File: config.mk
export PLATFORM = asap7
export DESIGN_NAME = key_event_sched
export DESIGN_NICKNAME = d
export VERILOG_FILES = /design/src/rtl/key_event_sched.sv
export SDC_FILE = /design/constraint.sdc
export NUM_CORES = 1
export LEC_CHECK = 0
export ABC_CLOCK_PERIOD_IN_PS = 210
export BUFFER_PORTS_ARGS = -buffer_cell BUFx2_ASAP7_75t_R
export CORE_UTILIZATION = 55
export CORNER = BC
export DETAILED_ROUTE_END_ITERATION = 8
export MAX_ROUTING_LAYER = M5
export PLACE_DENSITY = 0.81
export SYNTH_ARGS = -nofsm -noshare
export SYNTH_HDL_FRONTEND = slang
export SYNTH_SLANG_ARGS = --single-unit
File: constraint.sdc
# times in ps, capacitances in fF
create_clock -name clk -period 210 [get_ports clk]
set_input_delay 10.5 -clock clk [delete_from_list [all_inputs] [get_ports clk]]
set_output_delay 10.5 -clock clk [all_outputs]
set_load 1 [all_outputs]
File: src/rtl/key_event_sched.sv
// key_event_sched: round-robin merge of per-key press/release pulses into a FWFT event FIFO.
// Define KEY_REPEAT_EN to add per-key hold-to-repeat timers that emit type 2'b10 events.
module key_event_sched #(
    parameter int N_KEYS     = 4,
    parameter int FIFO_DEPTH = 4,
    parameter int T_HOLD     = 25_000_000,
    parameter int T_REPEAT   = 5_000_000
) (
    input  logic                      clk,
    input  logic                      rst_n,
    input  logic [N_KEYS-1:0]         press_flag,
    input  logic [N_KEYS-1:0]         release_flag,
    output logic                      evt_valid,
    input  logic                      evt_ready,
    output logic [$clog2(N_KEYS)-1:0] evt_key,
    output logic [1:0]                evt_type,
    output logic                      ovf,
    input  logic                      ovf_clr
);
    localparam int KW = $clog2(N_KEYS);
    localparam int AW = $clog2(FIFO_DEPTH);
    localparam int EW = KW + 2;

    localparam logic [1:0] TYPE_PRESS   = 2'b00;
    localparam logic [1:0] TYPE_RELEASE = 2'b01;
    localparam logic [1:0] TYPE_REPEAT  = 2'b10;

    if (N_KEYS < 2 || N_KEYS > 8 || FIFO_DEPTH < 2 || (FIFO_DEPTH & (FIFO_DEPTH - 1)) != 0 ||
        T_HOLD < 1 || T_REPEAT < 1) begin : g_cfg_check
        $error("key_event_sched: unsupported parameter set");
    end

    logic [N_KEYS-1:0] r_p;
    logic [N_KEYS-1:0] r_r;
    logic [N_KEYS-1:0] r_t;
    logic [N_KEYS-1:0] w_req;
    logic [N_KEYS-1:0] w_fire;
    logic [N_KEYS-1:0] w_gnt_p;
    logic [N_KEYS-1:0] w_gnt_r;
    logic [N_KEYS-1:0] w_gnt_t;
    logic [KW-1:0]     r_rr;
    logic [KW-1:0]     w_gnt_idx;
    logic [KW-1:0]     w_k;
    logic [KW:0]       w_sum;
    logic              w_gnt_any;
    logic              w_gnt;
    logic [1:0]        w_gnt_type;
    logic [AW:0]       r_wr;
    logic [AW:0]       r_rd;
    logic [EW-1:0]     r_mem [FIFO_DEPTH];
    logic              w_full;
    logic              w_empty;
    logic              w_pop;
    logic              r_ovf;
    logic              w_ovf_set;

    assign w_req = r_p | r_r | r_t;

    // Scan keys starting at the round-robin pointer, wrapping modulo N_KEYS.
    always_comb begin
        w_gnt_any = 1'b0;
        w_gnt_idx = '0;
        w_sum     = '0;
        w_k       = '0;
        for (int unsigned i = 0; i < N_KEYS; i++) begin
            w_sum = {1'b0, r_rr} + (KW+1)'(i);
            if (w_sum >= (KW+1)'(N_KEYS)) begin
                w_sum = w_sum - (KW+1)'(N_KEYS);
            end
            w_k = w_sum[KW-1:0];
            if (!w_gnt_any && w_req[w_k]) begin
                w_gnt_any = 1'b1;
                w_gnt_idx = w_k;
            end
        end
    end

    assign w_gnt = w_gnt_any && !w_full;

    always_comb begin
        w_gnt_p    = '0;
        w_gnt_r    = '0;
        w_gnt_t    = '0;
        w_gnt_type = TYPE_PRESS;
        if (w_gnt) begin
            if (r_p[w_gnt_idx]) begin
                w_gnt_p[w_gnt_idx] = 1'b1;
                w_gnt_type         = TYPE_PRESS;
            end else if (r_r[w_gnt_idx]) begin
                w_gnt_r[w_gnt_idx] = 1'b1;
                w_gnt_type         = TYPE_RELEASE;
            end else begin
                w_gnt_t[w_gnt_idx] = 1'b1;
                w_gnt_type         = TYPE_REPEAT;
            end
        end
    end

    // A pulse landing on a bit being granted this cycle reloads it without overflow.
    assign w_ovf_set = |((r_p & ~w_gnt_p & press_flag) | (r_r & ~w_gnt_r & release_flag));

    always_ff @(posedge clk or negedge rst_n) begin
        if (!rst_n) begin
            r_p  <= '0;
            r_r  <= '0;
            r_t  <= '0;
            r_rr <= '0;
        end else begin
            r_p <= (r_p & ~w_gnt_p) | press_flag;
            r_r <= (r_r & ~w_gnt_r) | release_flag;
            r_t <= ((r_t & ~w_gnt_t) | w_fire) & ~release_flag;
            if (w_gnt) begin
                r_rr <= (w_gnt_idx == KW'(N_KEYS - 1)) ? '0 : w_gnt_idx + KW'(1);
            end
        end
    end

    always_ff @(posedge clk or negedge rst_n) begin
        if (!rst_n) begin
            r_ovf <= 1'b0;
        end else if (ovf_clr) begin
            r_ovf <= 1'b0;
        end else if (w_ovf_set) begin
            r_ovf <= 1'b1;
        end
    end

    assign ovf = r_ovf;

    assign w_empty = (r_wr == r_rd);
    assign w_full  = (r_wr[AW] != r_rd[AW]) && (r_wr[AW-1:0] == r_rd[AW-1:0]);
    assign w_pop   = !w_empty && evt_ready;

    always_ff @(posedge clk or negedge rst_n) begin
        if (!rst_n) begin
            r_wr <= '0;
            r_rd <= '0;
            for (int unsigned i = 0; i < FIFO_DEPTH; i++) begin
                r_mem[i] <= '0;
            end
        end else begin
            if (w_gnt) begin
                r_mem[r_wr[AW-1:0]] <= {w_gnt_idx, w_gnt_type};
                r_wr                <= r_wr + (AW+1)'(1);
            end
            if (w_pop) begin
                r_rd <= r_rd + (AW+1)'(1);
            end
        end
    end

    assign evt_valid           = !w_empty;
    assign {evt_key, evt_type} = r_mem[r_rd[AW-1:0]];

`ifdef KEY_REPEAT_EN
    localparam logic [31:0] HOLD_LIM = 32'(T_HOLD - 1);
    localparam logic [31:0] REP_LIM  = 32'(T_REPEAT - 1);

    logic [N_KEYS-1:0] r_held;
    logic [N_KEYS-1:0] r_first;
    logic [31:0]       r_timer [N_KEYS];

    always_comb begin
        w_fire = '0;
        for (int unsigned k = 0; k < N_KEYS; k++) begin
            w_fire[k] = r_held[k] && (r_timer[k] == (r_first[k] ? HOLD_LIM : REP_LIM));
        end
    end

    // A release both ends the hold and restarts the timer toward the long first delay.
    always_ff @(posedge clk or negedge rst_n) begin
        if (!rst_n) begin
            r_held  <= '0;
            r_first <= '1;
            for (int unsigned k = 0; k < N_KEYS; k++) begin
                r_timer[k] <= '0;
            end
        end else begin
            for (int unsigned k = 0; k < N_KEYS; k++) begin
                if (release_flag[k]) begin
                    r_held[k] <= 1'b0;
                end else if (w_gnt_p[k]) begin
                    r_held[k] <= 1'b1;
                end
                if (!r_held[k] || release_flag[k]) begin
                    r_timer[k] <= '0;
                    r_first[k] <= 1'b1;
                end else if (w_fire[k]) begin
                    r_timer[k] <= '0;
                    r_first[k] <= 1'b0;
                end else begin
                    r_timer[k] <= r_timer[k] + 32'd1;
                end
            end
        end
    end
`else
    assign w_fire = '0;
`endif

endmodule

==> results of run 1 <==
==> synthesized netlist by cell type (all sizes together) <==
library cell   n
AND4           7
XNOR2          4
AOI22          1
AOI211         6
NAND3          4
AO32           1
OA31           2
OR3           14
NOR3           1
NAND2         20
OR2            8
AND2           8
NOR2          11
AND3          10
OA211          6
XOR2           3
OAI21          2
AO31           1
AO221          4
OR4            5
INV           23
DFFASRHQN     37
AO21          24
TIEHI          1
AO211          1
AOI21          3
BUF           11
OA21          19
==> worst max path at each step <==
stage | start | to | cells after the start
floorplan | r_p[2]$_DFF_PN0_ | ovf$_DFFE_PN0P_ | 8
global placement | r_r[2]$_DFF_PN0_ | ovf$_DFFE_PN0P_ | 7
detailed placement | r_r[2]$_DFF_PN0_ | ovf$_DFFE_PN0P_ | 7
CTS | r_r[2]$_DFF_PN0_ | ovf$_DFFE_PN0P_ | 8
global route | r_r[2]$_DFF_PN0_ | ovf$_DFFE_PN0P_ | 8
finish | r_r[2]$_DFF_PN0_ | ovf$_DFFE_PN0P_ | 8
==> cell families (layout without fill, tap and decap cells) <==
logic type / count (synthesis) / in the layout / synth area share
flip-flops: 37 / 37 / 0.414
XOR/XNOR: 7 / 7 / 0.0336
AO/OA/AOI/OAI: 70 / 70 / 0.240
buffers and inverters: 34 / 129 / 0.0586
other: 1 / 37 / 0.00129
AND/OR/NAND/NOR: 88 / 88 / 0.252
==> sequential cells by signal, indices dropped and copies added (netlist names) <==
signal and count:
r_r 4, r_wr 3, r_t 4, r_mem 16, ovf 1, r_p 4
r_rd 3, r_rr 2
==> layer usage <==
layer | wire, um | track usage | vias up
M7 | 0 | - | -
M6 | 0 | - | 0
M5 | 19 | 0.0299 | 0
M4 | 90 | 0.0262 | 16
M3 | 381 | 0.196 | 194
M2 | 255 | 0.215 | 1520
M1 | - | - | 1048
==> per-stage QoR <==
step | setup TNS (ps) | power [W]
3_3_place_gp | -370 | 0.00196
2_1_floorplan | -301 | 0.00161
5_1_grt | -608 | 0.00229
4_1_cts | -423 | 0.00219
6_report | -503 | 0.00222
3_5_place_dp | -404 | 0.00198
==> worst max-delay path: stages, from the launching register on <==
cell and delay [ps]:
DFFASRHQNx1 54, AND3x2 33, AOI211x1 22, OR3x1 33, BUFx6f 18, OR3x1 24, AO32x1 24, AO221x1 21
OA31x2 17
==> area by class of cell <==
type                       count  area (um^2)
clock buffer                   6        0.598
tie                           37         1.62
multi-input combinational    165         17.9
sequential                    37         14.0
tap                           56         1.63
clock inverter                 2        0.204
timing repair buffer          98         8.34
fill                         280         13.5
inverter                      23         1.02
==> report_power, final <==
group          internal, W  leakage (nW)  switching (W)
registers         0.000432          4.38      0.0000992
clock network    0.0000732         0.609       0.000104
logic             0.000841          20.4       0.000676
==> cell usage in the layout, fill, tap and decap left out, drive strengths merged, types with 4 or more instances in the layout <==
cell       synthesis  routed
OA21              19      19
INV               23      25
OR2                8       8
NOR2              11      11
XNOR2              4       4
OR3               14      14
OA211              6       6
AND4               7       7
OR4                5       5
AND2               8       8
AND3              10      10
BUF               11     104
AO221              4       4
AO21              24      24
NAND3              4       4
TIEHI              1      37
DFFASRHQN         37      37
NAND2             20      20
AOI211             6       6
==> what timing repair did <==
item,CTS,global route
cloned,0,0
resized for setup,5,2
endpoints found under the hold margin,51,1
pin swaps,11,11
hold buffers,26,1
setup buffers,3,2
setup endpoints to repair,28,30
==> results.tsv, run 1 <==
metric	value	unit
status	finished with violations	
failing checks	negative setup slack	
Mapped Cells	237	
Synth-to-Final Area Change	33.9	%
drt initial violations	48	
Port Buffers	17	
global route overflow	0	
die span in y	9.84	um
Reg-to-Reg End	ovf$_DFFE_PN0P_	
Worst-Margin Slew	116	ps
main area contributors after synthesis	DFFASRHQNx1 41%, AO21x1 6.2%, OA21x2 5.7%, NAND2x1 5.2%, OR3x1 3.4%	
area leader, netlist	DFFASRHQNx1	
VDD IR max	9.93	mV
worst path required time	248	ps
TritonCTS buffer count	5	
DRT Wirelength	747	um
core box area	58.8	um^2
cell area after layout	45.3	um^2
Pwr Density	49100	nW/um^2
Worst R2R Start	r_r[2]$_DFF_PN0_	
DRC violations left	0	
# IOs	18	
Setup-failing EPs final	27	
Nets	379	
worst-case hold path end point	r_p[2]$_DFF_PN0_	
clk buf depth	2	
worst hold stages	4	
TritonCTS clock tree	done	
placer congestion estimate	0.587	
via density per instance	6.55	
RSZ-0062 raised after global routing	true	
achievable frequency	4010	MHz
number of distinct library cells after synthesis	37	
via count	2778	
CP Capture Type	register	
synthesized area per cell	0.143	um^2
Placed Instances	384	
Die Wd	9.84	um
Post-Syn Area	33.8	um^2
Slew headroom	0.637	
Final ANT Viol Nets	0	
Sink Count	37	
critical path peak fanout	6	
final hold vios	0	
Crit Path Class	reg2reg	
leak pwr	25.4	nW
Post-DP Area	42.0	um^2
Worst-path clk slew	29	ps
Hold Crit Start	press_flag[2]	
R2R cell count	8	
drt pass-1 iters	6	
worst clock skew	4.32	ps
hpwl dp	520	um
CP Launch Type	register	
drt wl/cell	1.76	um
HP Class	in2reg	
Final Max Slew Viols	0	
share of cells above drive strength 1	0.459	
pre-CTS setup slack	-32.9	ps
max-cap violation count	0	
final period demand of the worst path	249	ps
pin count of the biggest net entering global routing	37	
first-pass GRT wire length	1180	um
H-Tree Depth	2	
# rows	28	
Synth Register Bits	37	
Layout Cells excl Fill	424	
fin crit share	1.19	
worst skew pair latency	41	ps
Initial Util	0.576	
sequential share of the synthesized area	0.414	
CP arrival	288	ps
hold slack	3.09	ps
Ys Warns	1	
final worst slack	-39.3	ps
post-layout util	0.771	
gr usage total	0.125	
Die Area	96.9	um^2
share of the synthesized area in the top cell type	0.414	
vias in the first global route	2548	
Ant. Diodes	0	
CTS root buf	BUFx2	
worst reg2reg setup slack	-39	ps
(Power assumes the default switching activity.)
==> inputs of run 2 (changes only) <==
--- a/config.mk
+++ b/config.mk
@@ -9,9 +9,11 @@
 export BUFFER_PORTS_ARGS = -buffer_cell BUFx2_ASAP7_75t_R
 export CORE_UTILIZATION = 55
 export CORNER = BC
+export CTS_CLUSTER_DIAMETER = 5
 export DETAILED_ROUTE_END_ITERATION = 8
 export MAX_ROUTING_LAYER = M5
 export PLACE_DENSITY = 0.81
+export SKIP_CTS_REPAIR_TIMING = 1
 export SYNTH_ARGS = -nofsm -noshare
 export SYNTH_HDL_FRONTEND = slang
 export SYNTH_SLANG_ARGS = --single-unit
==> run 2 against run 1 <==
Against the previous run: highest routed layer unchanged; flip-flop and latch count is the same; core utilization grew 0.42 points; critical path depth shrank 1; sequential share of layout area shrank 0.17 points; design area grew 0.55%; register-to-register slack is essentially flat; first-iteration DRC count grew 23%; the flow still finishes with violations (negative setup slack); power grew 1.1%; clock skew shrank 0.19 ps.
==> results.tsv, run 2 (synthesis gave the netlist of run 1 again) <==
metric	value	unit
status	finished with violations	
failing checks	negative setup slack	
Worst Setup SP	r_r[2]$_DFF_PN0_	
routed wl M4	107	um
FF/Latch Area	14.0	um^2
highest layer used for signal routing	M5	
DRT Wirelength	787	um
most frequent cells in the layout	49 x BUFx2, 47 x BUFx3, 37 x DFFASRHQNx1, 37 x TIEHIx1, 23 x AO21x1	
TritonCTS buffer count	5	
Pwr Density	49400	nW/um^2
Hold Crit Start	press_flag[2]	
TritonCTS clock tree	done	
first-pass GRT wire length	1080	um
placer congestion estimate	0.587	
crit path to	ovf$_DFFE_PN0P_	
vias in the first global route	2336	
slowest library cell on the worst path	DFFASRHQNx1	
achievable frequency	4000	MHz
pin count of the biggest net entering global routing	38	
RSZ-0062 raised after global routing	true	
most frequent cell on the critical path	OA211x2	
worst path required time	248	ps
Nets	380	
final worst slack	-40.3	ps
Initial Util	0.576	
drt wl/cell	1.85	um
VDD IR max	10.2	mV
worst skew pair latency	41	ps
hpwl dp	520	um
via count	2829	
final period demand of the worst path	250	ps
worst path cell trace	AND3x2 -> AOI211x1 -> OR4x1 -> OA211x2 -> OR4x2 -> OA211x2 -> OA31x2	
Ant. Diodes	0	
Post-DP Area	42.0	um^2
Final ANT Viol Nets	0	
drt pass-1 iters	4	
Slew headroom	0.650	
area of the multi-input gates	18.0	um^2
DRC violations left	0	
core box area	58.8	um^2
CP Capture Type	register	
critical path peak fanout	5	
Worst-Margin Slew	112	ps
M3 wire len	402	um
# rows	28	
H-Tree Depth	2	
worst reg2reg setup slack	-40	ps
Final Max Slew Viols	0	
leak pwr	25.8	nW
Synth-to-Final Area Change	34.6	%
M2 Wirelength	250	um
Biggest register	r_mem	
hold slack	2.84	ps
HP Class	in2reg	
gr usage total	0.115	
number of flip-flops in the largest register	16	
Fillers	279	
commonest non-fill, non-tap cell in the layout	BUFx2	
fin crit share	1.19	
CP Launch Type	register	
Crit Path Class	reg2reg	
total power	0.00225	W
Setup-failing EPs final	29	
share of cells above drive strength 1	0.463	
max-cap violation count	0	
R2R cell count	7	
Worst R2R Start	r_r[2]$_DFF_PN0_	
final hold vios	0	
Port Buffers	17	
Die Wd	9.84	um
CP arrival	289	ps
post-layout util	0.775	
clk buf depth	2	
via density per instance	6.66	
cell area after layout	45.5	um^2
# IOs	18	
CTS root buf	BUFx2	
drt initial violations	59	
Sink Count	37	
worst clock skew	4.13	ps
Reg-to-Reg End	ovf$_DFFE_PN0P_	
Worst-path clk slew	30	ps
die span in y	9.84	um
setup TNS	-561	ps
global route overflow	0	
Slowest Stage Delay on Critical Path	55	ps
Die Area	96.9	um^2
-- run 2: how the worst min path moves through the flow --
stage,depth (start not counted),slack (ps),end
5_1_grt,4,2,r_p[2]$_DFF_PN0_
2_1_floorplan,0,-6,ovf$_DFFE_PN0P_
4_1_cts,2,-28,r_t[2]$_DFF_PN0_
3_5_place_dp,2,19,r_t[2]$_DFF_PN0_
3_3_place_gp,2,20,r_t[2]$_DFF_PN0_
6_report,4,3,r_p[2]$_DFF_PN0_
-- run 2: cell type report --
type | instances | share of cell area
multi-input cells | 165 | 0.395
repair buffers | 99 | 0.186
tie cells | 37 | 0.0355
flip-flops and latches | 37 | 0.308
inverters | 23 | 0.0224
clock inverters | 2 | 0.00448
clock buffers | 6 | 0.0131
well taps | 56 | 0.0359
-- run 2: stage by stage --
stage,cells,setup WS (ps)
finish,425,-40.3
CTS,392,-38.0
global placement,384,-30.8
detailed placement,384,-32.9
floorplan,273,-33.7
global route,425,-47.3
-- run 2: per-layer routing --
metal / vias to the layer above / GRT usage
M7: - / -
M2: 1504 / 0.207
M5: 0 / 0.0282
M6: 0 / -
M3: 248 / 0.172
M4: 27 / 0.0229
M1: 1050 / -
-- run 2: critical path: cells and delay by family, from the launching register on --
family,cells,cell delay [ps]
compound gates,4,92
flops,1,55
simple gates,3,99
-- run 2: power by group --
part / internal (W) / switching (W) / total (W)
Combinational: 0.000852 / 0.000688 / 0.00154
Clock: 0.0000732 / 0.000104 / 0.000178
Sequential: 0.000432 / 0.0000995 / 0.000531
Total: 0.00136 / 0.000891 / 0.00225
==> inputs of run 3 (changes only) <==
==> config.mk (replaced) <==
export PLATFORM = asap7
export DESIGN_NAME = key_event_sched
export DESIGN_NICKNAME = d
export VERILOG_FILES = /design/src/rtl/key_event_sched.sv
export SDC_FILE = /design/constraint.sdc
export NUM_CORES = 1
export LEC_CHECK = 0
export ABC_CLOCK_PERIOD_IN_PS = 250
export BUFFER_PORTS_ARGS = -buffer_cell BUFx2_ASAP7_75t_R
export CELL_PAD_IN_SITES_DETAIL_PLACEMENT = 0
export CELL_PAD_IN_SITES_GLOBAL_PLACEMENT = 1
export CORE_UTILIZATION = 49
export CORNER = BC
export CTS_CLUSTER_DIAMETER = 5
export DETAILED_ROUTE_END_ITERATION = 8
export PLACE_DENSITY = 0.84
export SKIP_CTS_REPAIR_TIMING = 1
export SYNTH_ARGS = -nofsm -noshare
export SYNTH_HDL_FRONTEND = slang
export SYNTH_SLANG_ARGS = --single-unit
==> constraint.sdc (replaced) <==
# times in ps, capacitances in fF
create_clock -name clk -period 250 [get_ports clk]
set_input_delay 12.5 -clock clk [delete_from_list [all_inputs] [get_ports clk]]
set_output_delay 12.5 -clock clk [all_outputs]
set_load 1 [all_outputs]
==> run 3 against run 2 <==
Against the previous run: the run still ends with negative setup slack unresolved; sequential share of layout area up 2.3 points; critical path depth up 1; maximum frequency about the same; power down 25%; flip-flop and latch count unchanged; global-route usage down 3.6 points; core utilization down 14 points; count of clock-buffer cells in the layout unchanged; die area up 9.7%; combinational power down 29%; critical endpoint is now r_mem[5]$_DFFE_PN0P_; highest routed layer unchanged.
==> results.tsv, run 3 (synthesis gave the netlist of run 1 again) <==
metric	value	unit
GRT busiest layer	M2	
TritonCTS clock tree	done	
Die Area	106	um^2
M3 wire len	362	um
Sink Count	37	
Setup-failing EPs final	4	
CP Capture Type	register	
CTS root buf	BUFx2	
drt initial violations	53	
commonest non-fill, non-tap cell in the layout	BUFx2	
hpwl dp	503	um
via density per instance	6.34	
Biggest register	r_mem	
first-pass GRT wire length	1070	um
TritonCTS buffer count	5	
Synth-to-Final Area Change	25.4	%
Pwr Density	39600	nW/um^2
via count	2516	
# IOs	18	
HP Class	in2async	
gr usage total	0.0786	
hold slack	0.233	ps
final worst slack	-0.484	ps
Slew headroom	0.612	
Crit Path Class	reg2reg	
most frequent cells in the layout	45 x BUFx2, 37 x DFFASRHQNx1, 37 x TIEHIx1	
number of flip-flops in the largest register	16	
final period demand of the worst path	250	ps
Fillers	390	
VDD IR max	8.70	mV
GR Util M3	0.166	
share of cells above drive strength 1	0.401	
placer congestion estimate	0.544	
worst clock skew	3.92	ps
post-layout util	0.634	
Port Buffers	17	
die span in y	10.3	um
worst path required time	277	ps
drt pass-1 iters	4	
worst skew pair latency	40	ps
failing checks	negative setup slack	
RSZ-0062 raised after global routing	true	
Worst-path clk slew	28	ps
Ant. Diodes	0	
M4 usage	0.0183	
clk buf depth	2	
DRT Wirelength	670	um
pin count of the biggest net entering global routing	38	
status	finished with violations	
Die Wd	10.3	um
final hold vios	0	
Worst-Margin Slew	124	ps
DRC violations left	0	
H-Tree Depth	2	
critical path peak fanout	8	
core box area	66.9	um^2
leak pwr	22.3	nW
vias in the first global route	2210	
Nets	348	
max-cap violation count	0	
Final Max Slew Viols	0	
M2 usage	0.176	
setup TNS	-1.18	ps
CP Launch Type	register	
drt wl/cell	1.69	um
Final ANT Viol Nets	0	
Initial Util	0.506	
routed wl M4	53	um
M2 Wirelength	243	um
fin crit share	1.00	
# rows	30	
CP arrival	277	ps
achievable frequency	3990	MHz
global route overflow	0	
[run 3: worst paths after layout]
kind                            cells past startpoint             start  slack, ps                    to
worst max-delay path                                8  r_p[0]$_DFF_PN0_       -0.5  r_mem[5]$_DFFE_PN0P_
worst min-delay path                                2             rst_n        0.2      r_p[0]$_DFF_PN0_
worst max register to register                      8  r_p[0]$_DFF_PN0_       -0.5  r_mem[5]$_DFFE_PN0P_
worst min register to register                      1  r_t[3]$_DFF_PN0_         44      r_t[3]$_DFF_PN0_
max in group asynchronous                           2             rst_n        220   r_rd[1]$_DFFE_PN0P_
min in group clk                                    4   release_flag[0]          1      r_t[0]$_DFF_PN0_
[run 3: power breakdown]
group          internal [W]  leakage, nW  switching, W
Sequential         0.000363         4.38     0.0000872
Clock             0.0000500        0.484     0.0000814
Combinational      0.000583         17.5      0.000517
[run 3: per-stage QoR]
| step | power [W] | instance area (um^2) | setup WS, ps | std cells |
|---|---|---|---|---|
| after floorplan | 0.00133 | 35.4 | 3.82 | 273 |
| after global placement | 0.00151 | 39.2 | 4.21 | 359 |
| after detailed placement | 0.00151 | 39.2 | 2.97 | 359 |
| after CTS | 0.00164 | 39.9 | -1.37 | 367 |
| after global routing | 0.00174 | 42.4 | -5.85 | 397 |
| final | 0.00168 | 42.4 | -0.484 | 397 |
[run 3: critical path: stages, from the launching register on]
cell	delay [ps]
DFFASRHQNx1	62
AND4x1	30
AO211x2	24
AND4x1	25
AOI211x1	16
BUFx3	22
NOR2x1	8
OA21x2	27
OA21x2	21
[run 3: final cells by class]
type / count / area (um^2) / share of cell area
clock inverters: 2 / 0.160 / 0.00378
flip-flops and latches: 37 / 14.0 / 0.331
multi-input cells: 165 / 17.9 / 0.422
repair buffers: 67 / 5.39 / 0.127
tie cells: 37 / 1.62 / 0.0381
clock buffers: 6 / 0.539 / 0.0127
inverters: 23 / 1.02 / 0.0241
well taps: 60 / 1.75 / 0.0412
[run 3: per-layer routing]
layer	part of all wire	vias to the layer above
M7	0	-
M6	0	0
M5	0.015	0
M4	0.079	11
M3	0.54	142
M2	0.36	1378
M1	-	985
